## config.mk

```make
export PLATFORM = ihp-sg13g2
export DESIGN_NAME = tranif_mbe_encoder_flat
export DESIGN_NICKNAME = d
export VERILOG_FILES = /design/src/rtl/tranif_mbe_encoder_if.sv /design/src/rtl/tranif_mbe_encoder.sv /design/src/flat_wrapper.sv
export SDC_FILE = /design/constraint.sdc
export NUM_CORES = 1
export LEC_CHECK = 0
export ABC_CLOCK_PERIOD_IN_PS = 1100
export BUFFER_PORTS_ARGS = -buffer_cell sg13g2_buf_2
export CORE_AREA = 20 20 83 86
export DETAILED_ROUTE_END_ITERATION = 8
export DIE_AREA = 0 0 103 106
export PLACE_DENSITY = 0.61
export SYNTH_ARGS = -nofsm -noshare
export SYNTH_HDL_FRONTEND = slang
export SYNTH_SLANG_ARGS = --single-unit
```

## constraint.sdc

```tcl
create_clock -name clk -period 1.1 [get_ports clk]
set_input_delay 0.055 -clock clk [delete_from_list [all_inputs] [get_ports clk]]
set_output_delay 0.055 -clock clk [all_outputs]
set_load 0.005 [all_outputs]
```

## src/rtl/tranif_mbe_encoder_if.sv

```systemverilog
// Purpose: bus bundle between the multiplier-word producer and the radix-4
//          modified-Booth encoder stage.
// Signals:
//   valid_in  - producer -> encoder, y is valid this cycle
//   y         - producer -> encoder, multiplier word (WIDTH bits)
//   valid_out - encoder  -> consumer, registered valid_in
//   single    - encoder  -> consumer, per-digit "select 1x multiplicand" (N bits)
//   double    - encoder  -> consumer, per-digit "select 2x multiplicand" (N bits)
//   neg       - encoder  -> consumer, per-digit "negate selected multiplicand" (N bits)
//   zero      - encoder  -> consumer, per-digit "digit value is 0" (N bits)
// Modports: master = producer/consumer side, slave = encoder side.
interface tranif_mbe_encoder_if #(
  parameter int unsigned WIDTH  = 8,
  parameter bit          SIGNED = 1'b1
);
  // Unsigned words need one extra digit to absorb the zero-extension.
  localparam int unsigned N = SIGNED ? (WIDTH / 2) : (WIDTH / 2 + 1);

  logic             valid_in;
  logic [WIDTH-1:0] y;
  logic             valid_out;
  logic [N-1:0]     single;
  logic [N-1:0]     double;
  logic [N-1:0]     neg;
  logic [N-1:0]     zero;

  modport master (
    output valid_in, y,
    input  valid_out, single, double, neg, zero
  );

  modport slave (
    input  valid_in, y,
    output valid_out, single, double, neg, zero
  );
endinterface

```

## src/rtl/tranif_mbe_encoder.sv

```systemverilog
// Purpose: registered radix-4 modified-Booth encoder array. Slices the
//          multiplier word into overlapping 3-bit groups and emits, one clock
//          later, the per-digit single/double/neg/zero select lines for the
//          partial-product mux rows.
// Parameters:
//   WIDTH  - multiplier width, even and >= 4
//   SIGNED - 1: two's-complement y, WIDTH/2 digits
//            0: unsigned y (zero-extended by 2 bits), WIDTH/2+1 digits
// Ports:
//   clk     - rising-edge clock
//   reset_n - synchronous active-low reset
//   bus     - slave side of tranif_mbe_encoder_if (valid_in/y in,
//             valid_out/single/double/neg/zero out)
module tranif_mbe_encoder #(
  parameter int unsigned WIDTH  = 8,
  parameter bit          SIGNED = 1'b1
) (
  input  logic                  clk,
  input  logic                  reset_n,
  tranif_mbe_encoder_if.slave   bus
);

  localparam int unsigned N  = SIGNED ? (WIDTH / 2) : (WIDTH / 2 + 1);
  // Digit N-1 reads e[2N:2N-2], so exactly 2N+1 extended bits are needed.
  localparam int unsigned EW = 2 * N + 1;

  logic [EW-1:0] w_e;
  logic [N-1:0]  w_single;
  logic [N-1:0]  w_double;
  logic [N-1:0]  w_neg;
  logic [N-1:0]  w_zero;

  logic          r_valid;
  logic [N-1:0]  r_single;
  logic [N-1:0]  r_double;
  logic [N-1:0]  r_neg;
  logic [N-1:0]  r_zero;

  // Extended operand {ext, y, y[-1]=0}; a signed word's top digit already
  // sees the sign bit as x2, so no sign replication bits are ever read.
  if (SIGNED) begin : g_ext_signed
    assign w_e = {bus.y, 1'b0};
  end else begin : g_ext_unsigned
    assign w_e = {2'b00, bus.y, 1'b0};
  end

  // Per-digit mbe_1x cell; triple 111 intentionally gives neg=1, magnitude 0.
  for (genvar gi = 0; gi < int'(N); gi++) begin : g_digit
    logic w_x2;
    logic w_x1;
    logic w_x0;
    assign w_x2          = w_e[2*gi+2];
    assign w_x1          = w_e[2*gi+1];
    assign w_x0          = w_e[2*gi];
    assign w_single[gi]  = w_x1 ^ w_x0;
    assign w_double[gi]  = (w_x2 ^ w_x0) & ~w_single[gi];
    assign w_neg[gi]     = w_x2;
    assign w_zero[gi]    = ~w_single[gi] & ~w_double[gi];
  end

  // Single pipeline stage; digit lines update every cycle regardless of valid.
  always_ff @(posedge clk) begin
    if (!reset_n) begin
      r_valid  <= 1'b0;
      r_single <= '0;
      r_double <= '0;
      r_neg    <= '0;
      r_zero   <= '1;
    end else begin
      r_valid  <= bus.valid_in;
      r_single <= w_single;
      r_double <= w_double;
      r_neg    <= w_neg;
      r_zero   <= w_zero;
    end
  end

  assign bus.valid_out = r_valid;
  assign bus.single    = r_single;
  assign bus.double    = r_double;
  assign bus.neg       = r_neg;
  assign bus.zero      = r_zero;

endmodule

```

## src/flat_wrapper.sv

```systemverilog
// flat-port wrapper written by rule: the top's interface ports become plain ports
module tranif_mbe_encoder_flat 
#(
  parameter int unsigned WIDTH  = 8,
  parameter bit          SIGNED = 1'b1
)
  (clk, reset_n, bus_valid_in, bus_y, bus_valid_out, bus_single, bus_double, bus_neg, bus_zero);
  tranif_mbe_encoder_if #(.WIDTH(WIDTH), .SIGNED(SIGNED)) bus_i ();
  input  logic clk;
  input  logic reset_n;
  input wire logic [$bits(bus_i.valid_in)-1:0] bus_valid_in;
  input wire logic [$bits(bus_i.y)-1:0] bus_y;
  output wire logic [$bits(bus_i.valid_out)-1:0] bus_valid_out;
  output wire logic [$bits(bus_i.single)-1:0] bus_single;
  output wire logic [$bits(bus_i.double)-1:0] bus_double;
  output wire logic [$bits(bus_i.neg)-1:0] bus_neg;
  output wire logic [$bits(bus_i.zero)-1:0] bus_zero;
  assign bus_i.valid_in = bus_valid_in;
  assign bus_i.y = bus_y;
  assign bus_valid_out = bus_i.valid_out;
  assign bus_single = bus_i.single;
  assign bus_double = bus_i.double;
  assign bus_neg = bus_i.neg;
  assign bus_zero = bus_i.zero;
  tranif_mbe_encoder #(.WIDTH(WIDTH), .SIGNED(SIGNED)) u_core (.clk(clk), .reset_n(reset_n), .bus(bus_i));
endmodule
```

After elaboration in Yosys (flattened, before gate mapping)
Index checks and enable logic that the tools add are counted.
- bitwise logic cells: 22
- operator list (operator ; number):
    $and A1 B1 Y1 ; 8
    $not A1 Y1 ; 8
    $xor A1 B1 Y1 ; 6
- register bits: 17
- bits of input ports: 11
- output and inout port bits: 17
- word-level logic and storage cells: 27

Logic depth before layout (Yosys ltp)
Gate-level depths: netlist (run 1).
- word-level depth: 5
- gate-level depth with buffers: 4
- depth with buffers taken out: 3

Worst setup path after synthesis (run 1)
OpenSTA, ideal clock, no wires.
- path type: input to register
- start point: in bus_y[3]
- end point: reg u_core.r_double[2] (netlist: u_core.bus.double[2])
- library setup time: 0.121 ns
- data arrival time: 0.290 ns
- required time: 0.979 ns
- slack: 0.689 ns
- stages: 4
- path buffers: 1
- cells stage by stage: buf_8 > nor2_2 > a22oi_1 > nor2b_1
- word-level cells in the longest chain between the ends: 3
- elaborated cells on any way between the ends: 4
- those cells by class: 4 x bitwise
- ends and longest elaborated chain (item ; line ; text):
    start: declaration ; flat_wrapper.sv:12 ; input wire logic [$bits(bus_i.y)-1:0] bus_y;
    $xor A1 B1 Y1 ; tranif_mbe_encoder.sv:55 ; assign w_single[gi] = w_x1 ^ w_x0;
    $not A1 Y1 ; tranif_mbe_encoder.sv:56 ; assign w_double[gi] = (w_x2 ^ w_x0) & ~w_single[gi];
    $and A1 B1 Y1 * ; tranif_mbe_encoder.sv:56 ;
    end signal: assignment ; tranif_mbe_encoder.sv:72 ; r_double <= w_double;
    end: declaration ; tranif_mbe_encoder.sv:35 ; logic [N-1:0] r_double;
Every way passes the cells marked *; elsewhere a longest branch is shown, timed or not.
A chain may end at the register's enable or synchronous reset.

Worst setup path in the final report (run 1)
- start point: in bus_y[0]
- end point: reg u_core.r_zero[0] (netlist: u_core.bus.zero[0])
- word-level cells in the longest chain between the ends: 4
- ends and longest elaborated chain (item ; line ; text):
    $not A1 Y1 * ; tranif_mbe_encoder.sv:56, tranif_mbe_encoder.sv:58 ;
    $and A1 B1 Y1 ; tranif_mbe_encoder.sv:56 ;
    $not A1 Y1 ; tranif_mbe_encoder.sv:58 ; assign w_zero[gi] = ~w_single[gi] & ~w_double[gi];
    $and A1 B1 Y1 * ; tranif_mbe_encoder.sv:58 ;
    end signal: assignment ; tranif_mbe_encoder.sv:74 ; r_zero <= w_zero;
    end: declaration ; tranif_mbe_encoder.sv:37 ; logic [N-1:0] r_zero;
Marks and branches as above.

==> run_results.csv, run 1 <==
group,metric,value,unit
min_path,hp-class,"in2reg",
placed_design,gp_congestion,0.484,
yosys,synthTopCellsByArea,"dfrbpq_1, and2_1, nor2b_1, nand3_1, buf_8",
clock_network,cts_resized,0,
run_status,status,"completed",
yosys,syn_avg_cell_area,22.1,um2
yosys,synth.mux.area_fraction,0,%
yosys,synth_top_area_share,67.3,%
route,avgRoutedWirePerCell,18.7,um
route,vias,447,
die,core_area,3770,um2
route,viasPerCell,4.06,
worst_setup_path,critPathSlowestCell,"dlygate4sd3_1",
yosys,synthDistinctLibCells,13,
worst_setup_path,cp.arrival,0.57,ns
yosys,ys_seq_area_share,67.3,%
die,die_w,103,um
route,drt-initial-drc-count,18,
worst_setup_path,crit_path_max_fanout,3,
die,die_area,10900,um2
timing,period_needed,0.513,ns
power,ir_drop,0.00176,V
worst_setup_path,cp-end-kind,"flip-flop",
worst_setup_path,path_cells,"dlygate4sd3_1 > buf_2 > o21ai_1",
yosys,postSynthCellCount,56,
clock_network,cts.sinks,17,
yosys,synth_comb_area_leader,"simple AND/OR/NAND/NOR gates",
clock_network,postCtsSetupRepairBufs,0,
placed_design,post-place-cells,100,
timing,tns,0,ns
job,drv_cap,0,
yosys,ys_ff_latch,17,
die,io_pins,28,
clock_network,clk_path_buf_depth,2,
timing,drv_slew,0,
power,p_total,1.20,mW
timing,tightest_slew,0.109,ns
timing,hold_viol_final,0,
worst_setup_path,crit_path_start_kind,"primary input",
placed_design,port_buffers,27,
route,firstDrtPassIters,4,
clock_network,htree_levels,2,
power,powerDensity,719,nW/um2
final_layout,syn_to_final_growth,34.6,%
route,wl,2060,um
timing,slew_headroom,95.7,%
die,start_util,32.8,%
final_layout,fill_cells,234,
global_routing,grt_start_max_net_pins,9,
final_layout,ff_latch_area,833,um2
die,die_h,106,um
final_layout,multi_input_area,341,um2
global_routing,track_usage,2.82,%
yosys,syn_area,1240,um2
yosys,ys_warn_count,1,
timing,grt_setup_unrepaired,"false",
timing,fanout_violations,0,
final_layout,drive_gt1_share,30.9,%
timing,hold_slack,0.0459,ns
yosys,synth_compound_area_share,3.36,%
global_routing,grt_pass1_wl,3000,um
final_layout,antenna_cells,0,
clock_network,cts_tree,"done",
die,rows,16,
route,ant_nets,0,
yosys,synth-simple-area-share,20.7,%
worst_setup_path,worstSetupPathType,"in2reg",
worst_setup_path,worstPathRequired,1.16,ns
placed_design,dp_hpwl,1660,um
clock_network,root_buffer,"buf_2",
clock_network,cts_made_buffers,5,
timing,setup_viol,0,
worst_setup_path,cpPeakStageDelay,0.36,ns
timing,fin_crit_sh,46.7,%
global_routing,antenna_found_initial,0,
global_routing,gr-total-overflow,0,
yosys,yosysTopAreaCell,"dfrbpq_1",
clock_network,path_clk_slew,0.05,ns
yosys,synth_xor_area_share,3.52,%
final_layout,fin_cells,110,
timing,clock.fmax,1.95,GHz
final_layout,fin_nets,120,
die,taps,0,
route,drc,0,
power,p_leak,140,nW
global_routing,grt_pass1_vias,439,
state kept, by name, indices dropped and copies added, names as in the netlist:
signal / cells
u_core.bus.single: 4
u_core.bus.zero: 4
u_core.bus.valid_out: 1
u_core.bus.neg: 4
u_core.bus.double: 4
Yosys cell counts:
master	instances
nand3_1	6
nor2_1	1
buf_8	2
and2_1	9
nand2b_1	3
nor2b_1	7
xor2_1	3
a22oi_1	3
buf_2	1
nor2_2	2
tiehi	1
dfrbpq_1	17
o21ai_1	1
layer usage:
layer	vias to the layer above	track usage [%]	routed length (um)
Metal1	283	-	-
Metal3	2	3.98	811
Metal5	-	0	0
Metal2	162	7.91	1240
Metal4	0	0	6
where the power goes:
| part | internal (mW) | total (mW) | switching, mW |
|---|---|---|---|
| sequential | 0.862 | 0.867 | 0.00467 |
| combinational | 0.0544 | 0.0991 | 0.0447 |
| clock | 0.0983 | 0.232 | 0.134 |
area by class of cell:
| type | count | share of cell area [%] |
|---|---|---|
| flip-flops and latches | 17 | 50.0 |
| multi-input cells | 35 | 20.5 |
| clock buffers | 5 | 2.72 |
| tie cells | 17 | 7.41 |
| clock inverters | 3 | 0.980 |
| repair buffers | 33 | 18.4 |
cells in the final DEF, fill, tap and decap left out:
| master | synthesis | final |
|---|---|---|
| nor2_2 | 2 | 2 |
| nor2b_1 | 7 | 7 |
| dlygate4sd3_1 | 0 | 2 |
| o21ai_1 | 1 | 1 |
| nand3_1 | 6 | 6 |
| a22oi_1 | 3 | 3 |
| buf_1 | 0 | 4 |
| buf_2 | 1 | 32 |
| xor2_1 | 3 | 3 |
| tiehi | 1 | 17 |
| nor2_1 | 1 | 1 |
| dfrbpq_1 | 17 | 17 |
| inv_1 | 0 | 3 |
| nand2b_1 | 3 | 3 |
| and2_1 | 9 | 9 |
path summary, 6_finish.rpt:
path	depth (start not counted)	to	start	slack, ns
setup / recovery	3	u_core.bus.zero[0]	bus_y[0]	0.59
hold / removal	2	u_core.bus.neg[3]	bus_y[7]	0.05
critical path, delay by kind of cell:
kind                   cells  cell delay (ns)
AO/OA/AOI/OAI              1             0.07
buffers and inverters      2             0.45
cells by family after synthesis:
family          count (synthesis)
simple gates                   28
flops                          17
compound gates                  4
xor+xnor                        3
buf+inv                         3
other cells                     1
metrics by stage:
stage                     util (%)  instance area (um2)  worst slack [ns]
after detailed placement      41.6                 1570             0.479
after global routing          44.1                 1670             0.554
after global placement        41.6                 1570             0.480
after CTS                     43.7                 1650             0.586
final                         44.1                 1670             0.587
after floorplan                  -                 1350             0.689
repair_timing:
| action | 4_1_cts | 5_1_grt |
|---|---|---|
| hold buffers | 1 | 1 |
| endpoints found under the hold margin | 1 | 1 |
| setup endpoints to repair | 0 | 0 |
Note: power is estimated with default switching activity, not from simulation.
==> run 2, diff against run 1 <==
- ABC_CLOCK_PERIOD_IN_PS: 1100 -> 800
- clock period: 1.1 -> 0.8 ns (I/O delays scaled with it)
==> run 2 against run 1 <==
Compared with the run above:
- total power is 38% higher
- sequential share of layout area stayed put
- cell count stayed put
- core utilization stayed put
- largest power group unchanged
- sequential cell count stayed put
- combinational power is 37% higher
- count of clock-buffer cells in the layout stayed put
- worst setup slack worse by 0.28 ns
- die area stayed put
- global-route usage stayed put
- first-iteration DRC count is 67% lower
==> run_results.csv, run 2 (synthesis gave the netlist of run 1 again) <==
group,metric,value,unit
clock_network,cts_tree,"done",
clock_network,cts.sinks,17,
power,powerDensity,993,nW/um2
die,taps,0,
placed_design,gp_congestion,0.474,
final_layout,ff_latch_area,833,um2
timing,fin_crit_sh,62.0,%
final_layout,syn_to_final_growth,34.6,%
final_layout,final_cell_mix,"buf_2, dfrbpq_1, tiehi, and2_1, nor2b_1",
global_routing,grt_start_max_net_pins,9,
worst_setup_path,worstSetupStartpoint,"bus_y[0]",
final_layout,layout_commonest_cell,"buf_2",
clock_network,htree_levels,2,
worst_setup_path,critical_path.top_delay_family,"buffers and inverters",
worst_setup_path,crit_path_max_fanout,3,
timing,grt_setup_unrepaired,"false",
timing,clock.fmax,2.02,GHz
placed_design,dp_hpwl,1670,um
final_layout,fill_cells,232,
worst_setup_path,cp-endpoint,"u_core.bus.zero[0]",
power,p_leak,140,nW
route,drt-initial-drc-count,6,
timing,period_needed,0.496,ns
final_layout,fin_nets,120,
run_status,status,"completed",
clock_network,root_buffer,"buf_2",
global_routing,gr-total-overflow,0,
route,vias,454,
worst_setup_path,cp_num_cells,3,
final_layout,antenna_cells,0,
die,io_pins,28,
timing,drv_slew,0,
power,ir_drop,0.00252,V
clock_network,clk_path_buf_depth,2,
timing,fanout_violations,0,
die,die_w,103,um
worst_setup_path,cpPeakStageDelay,0.36,ns
min_path,hp-class,"in2reg",
worst_setup_path,crit_buf_inv,2,
worst_setup_path,crit_path_start_kind,"primary input",
worst_setup_path,worstPathRequired,0.86,ns
timing,hold_slack,0.0323,ns
route,viasPerCell,4.13,
job,drv_cap,0,
worst_setup_path,worstSetupPathType,"in2reg",
timing,fin_ws,0.304,ns
route,wl,2080,um
global_routing,grt_pass1_vias,471,
timing,hold_viol_final,0,
global_routing,grt_pass1_wl,3030,um
worst_setup_path,cp-end-kind,"flip-flop",
final_layout,drive_gt1_share,30.9,%
die,die_h,106,um
worst_setup_path,path_cells,"dlygate4sd3_1 > buf_2 > o21ai_1",
route,avgRoutedWirePerCell,18.9,um
route,drc,0,
die,start_util,32.8,%
worst_setup_path,critPathSlowestCell,"dlygate4sd3_1",
clock_network,path_clk_slew,0.05,ns
die,rows,16,
timing,setup_viol,0,
placed_design,port_buffers,27,
timing,slew_headroom,95.4,%
global_routing,antenna_found_initial,0,
route,ant_nets,0,
clock_network,cts_made_buffers,5,
die,core_area,3770,um2
timing,tightest_slew,0.114,ns
final_layout,multi_input_area,341,um2
placed_design,dpl_worst_slack,0.248,ns
worst_setup_path,cp.arrival,0.55,ns
timing,tns,0,ns
die,die_area,10900,um2
global_routing,track_usage,2.82,%
route,firstDrtPassIters,3,
## run 2: layer usage
metal	routed length, um	vias to the layer above	track usage, %
Metal2	1260	170	7.63
Metal1	-	284	-
Metal5	0	-	0
Metal3	829	0	4.18
Metal4	0	0	0
## run 2: metrics by stage
stage | instances | total power, mW | instance area, um2 | util (%)
after floorplan | 72 | 1.28 | 1350 | -
after global placement | 100 | 1.34 | 1570 | 41.6
after detailed placement | 100 | 1.34 | 1570 | 41.6
after CTS | 109 | 1.67 | 1650 | 43.7
after global routing | 110 | 1.72 | 1670 | 44.1
final | 110 | 1.65 | 1670 | 44.1
## run 2: repair_timing
action / 4_1_cts / 5_1_grt
setup buffers: 0 / 0
hold buffers: 1 / 1
resized for setup: 0 / 0
endpoints found under the hold margin: 1 / 1
## run 2: cell type report
class	count	share of cell area, %
Timing Repair Buffer	33	18.4
Clock buffer	5	2.72
Tie cell	17	7.41
Sequential cell	17	50.0
Multi-Input combinational cell	35	20.5
Clock inverter	3	0.980
## run 2: worst min path at each step
| stage | from | end | cells past startpoint |
|---|---|---|---|
| floorplan | bus_y[0] | u_core.bus.double[0] | 1 |
| global placement | bus_y[0] | u_core.bus.double[0] | 2 |
| detailed placement | bus_y[0] | u_core.bus.double[0] | 2 |
| CTS | bus_valid_in | u_core.bus.valid_out | 2 |
| global route | bus_y[7] | u_core.bus.neg[3] | 2 |
| finish | bus_y[7] | u_core.bus.neg[3] | 2 |
## run 2: power by group
| part | internal [mW] | total, mW | switching [mW] |
|---|---|---|---|
| Sequential | 1.19 | 1.19 | 0.00625 |
| Combinational | 0.0748 | 0.136 | 0.0614 |
| Clock | 0.135 | 0.326 | 0.191 |
| Total | 1.40 | 1.65 | 0.258 |
==> run 3, diff against run 2 <==
- ABC_AREA: default -> 1
==> run 3 against run 2 <==
Compared with the run above:
- core utilization decreased by 0.34 points
- area after synthesis increased by 1.9%
- count of clock-buffer cells in the layout did not move
- sequential cell count did not move
- worst hold slack worse by 0.010 ns
- sequential power is essentially flat
- first-iteration DRC count is 17% higher
- critical path depth rose by 2
- worst setup slack lost 0.032 ns
==> run_results.csv, run 3 <==
group,metric,value,unit
timing,hold_viol_final,0,
die,start_util,33.4,%
die,core_area,3770,um2
global_routing,track_usage,2.88,%
placed_design,post-place-cells,104,
clock_network,cts_resized,0,
timing,clock.fmax,1.89,GHz
yosys,ys_warn_count,1,
die,die_h,106,um
clock_network,postCtsSetupRepairBufs,0,
die,io_pins,28,
die,die_w,103,um
worst_setup_path,crit_path_max_fanout,2,
clock_network,root_buffer,"buf_2",
clock_network,cts_tree,"done",
timing,period_needed,0.528,ns
yosys,yosys-top-cells-count,"dfrbpq_1, nand2_1, nor2_1",
global_routing,gr-total-overflow,0,
run_status,status,"completed",
yosys,ys_ff_latch,17,
global_routing,use_metal2,7.31,%
global_routing,grt_pass1_vias,516,
yosys,yosysTopAreaCell,"dfrbpq_1",
worst_setup_path,cp.arrival,0.59,ns
route,viasPerCell,4.11,
route,wl,1970,um
final_layout,syn_to_final_growth,31.1,%
yosys,synthTopCellsByArea,"dfrbpq_1, nand2_1, xnor2_1, buf_8, nor2_1",
route,drc,0,
global_routing,antenna_found_initial,0,
die,die_area,10900,um2
clock_network,path_clk_slew,0.05,ns
yosys,synth_top_area_share,66.0,%
timing,slew_headroom,95.3,%
placed_design,gp_congestion,0.523,
clock_network,cts_made_buffers,5,
power,ir_drop,0.00365,V
die,taps,0,
power,p_leak,138,nW
die,rows,16,
worst_setup_path,crit_path_start_kind,"primary input",
yosys,syn_avg_cell_area,20.0,um2
placed_design,port_buffers,27,
final_layout,layout_commonest_cell,"buf_2",
final_layout,fin_cells,114,
yosys,ys_seq_area_share,66.0,%
job,drv_cap,0,
timing,setup_viol,0,
placed_design,dp_hpwl,1620,um
final_layout,drive_gt1_share,28.9,%
timing,fanout_violations,0,
global_routing,grt_start_max_net_pins,8,
worst_setup_path,cp-end-kind,"flip-flop",
timing,fin_crit_sh,66.0,%
yosys,syn_area,1260,um2
clock_network,clk_path_buf_depth,2,
worst_setup_path,worstPathRequired,0.87,ns
global_routing,use_metal4,0,%
power,powerDensity,1010,nW/um2
timing,grt_setup_unrepaired,"false",
clock_network,htree_levels,2,
timing,tightest_slew,0.119,ns
yosys,synth_most_common_cell,"dfrbpq_1",
clock_network,cts_hold_buf,2,
final_layout,final_cell_mix,"buf_2, dfrbpq_1, tiehi, nand2_1, inv_1",
route,firstDrtPassIters,2,
global_routing,grt_pass1_wl,3070,um
yosys,postSynthCellCount,63,
final_layout,antenna_cells,0,
global_routing,gr-usage-metal3,4.61,%
global_routing,grt_busiest_layer,"Metal2",
min_path,hp-class,"in2reg",
route,vias,468,
route,ant_nets,0,
timing,tns,0,ns
final_layout,fin_nets,124,
worst_setup_path,worstSetupPathType,"in2reg",
yosys,synthDistinctLibCells,11,
route,avgRoutedWirePerCell,17.2,um
timing,drv_slew,0,
yosys,synth_ff_type,"dfrbpq_1",
route,drt-initial-drc-count,7,
clock_network,cts.sinks,17,
[run 3: changes by cell type in the layout (fill, tap and decap cells not counted), sizes merged, moves of 2 or more]
cell	change
a22oi	-3
nor2	+4
inv	+7
nand3	-6
and2	-9
buf	-3
a21oi	+2
xor2	-3
nand2	+15
nor2b	-4
xnor2	+6
[run 3: final timing paths]
check / startpoint / end / slack, ns / depth (start not counted)
min: bus_y[7] / u_core.bus.neg[3] / 0.02 / 3
max: bus_y[0] / u_core.bus.zero[0] / 0.27 / 5
[run 3: worst max-delay path, cell delays in order]
cell           delay [ns]
dlygate4sd3_1        0.36
buf_2                0.08
nand2_1              0.03
inv_1                0.03
nor2_1               0.05
[run 3: final cells by class]
type	instances	area [um2]
flip-flops and latches	17	833
repair buffers	30	285
inverters	7	39.9
tie cells	17	123
multi-input cells	35	310
fillers	243	2120
clock inverters	3	16.3
clock buffers	5	45.4
[run 3: cell families (layout without fill, tap and decap cells)]
logic type | after synthesis | after routing | share of synthesized area (%)
other cells | 1 | 17 | 0.576
buf+inv | 10 | 45 | 8.78
xor+xnor | 6 | 6 | 6.91
flops | 17 | 17 | 66.0
simple gates | 27 | 27 | 16.3
compound gates | 2 | 2 | 1.44
[run 3: power breakdown]
part / internal [mW] / switching (mW)
sequential: 1.19 / 0.00681
combinational: 0.0743 / 0.0679
clock: 0.135 / 0.182
[run 3: metrics by stage]
step | utilization, % | hold slack, ns | instance area, um2 | setup WS (ns) | power (mW)
after floorplan | - | 0.0959 | 1380 | 0.368 | 1.30
after global placement | 41.3 | 0.167 | 1560 | 0.271 | 1.36
after detailed placement | 41.3 | 0.174 | 1560 | 0.278 | 1.36
after CTS | 43.8 | 0.0141 | 1650 | 0.275 | 1.68
after global routing | 43.8 | 0.0106 | 1650 | 0.261 | 1.73
final | 43.8 | 0.0223 | 1650 | 0.272 | 1.66
[run 3: layer usage]
layer,wire [um],vias to the layer above
Metal1,-,280
Metal2,1090,186
Metal3,871,2
Metal4,2,0
Metal5,0,-
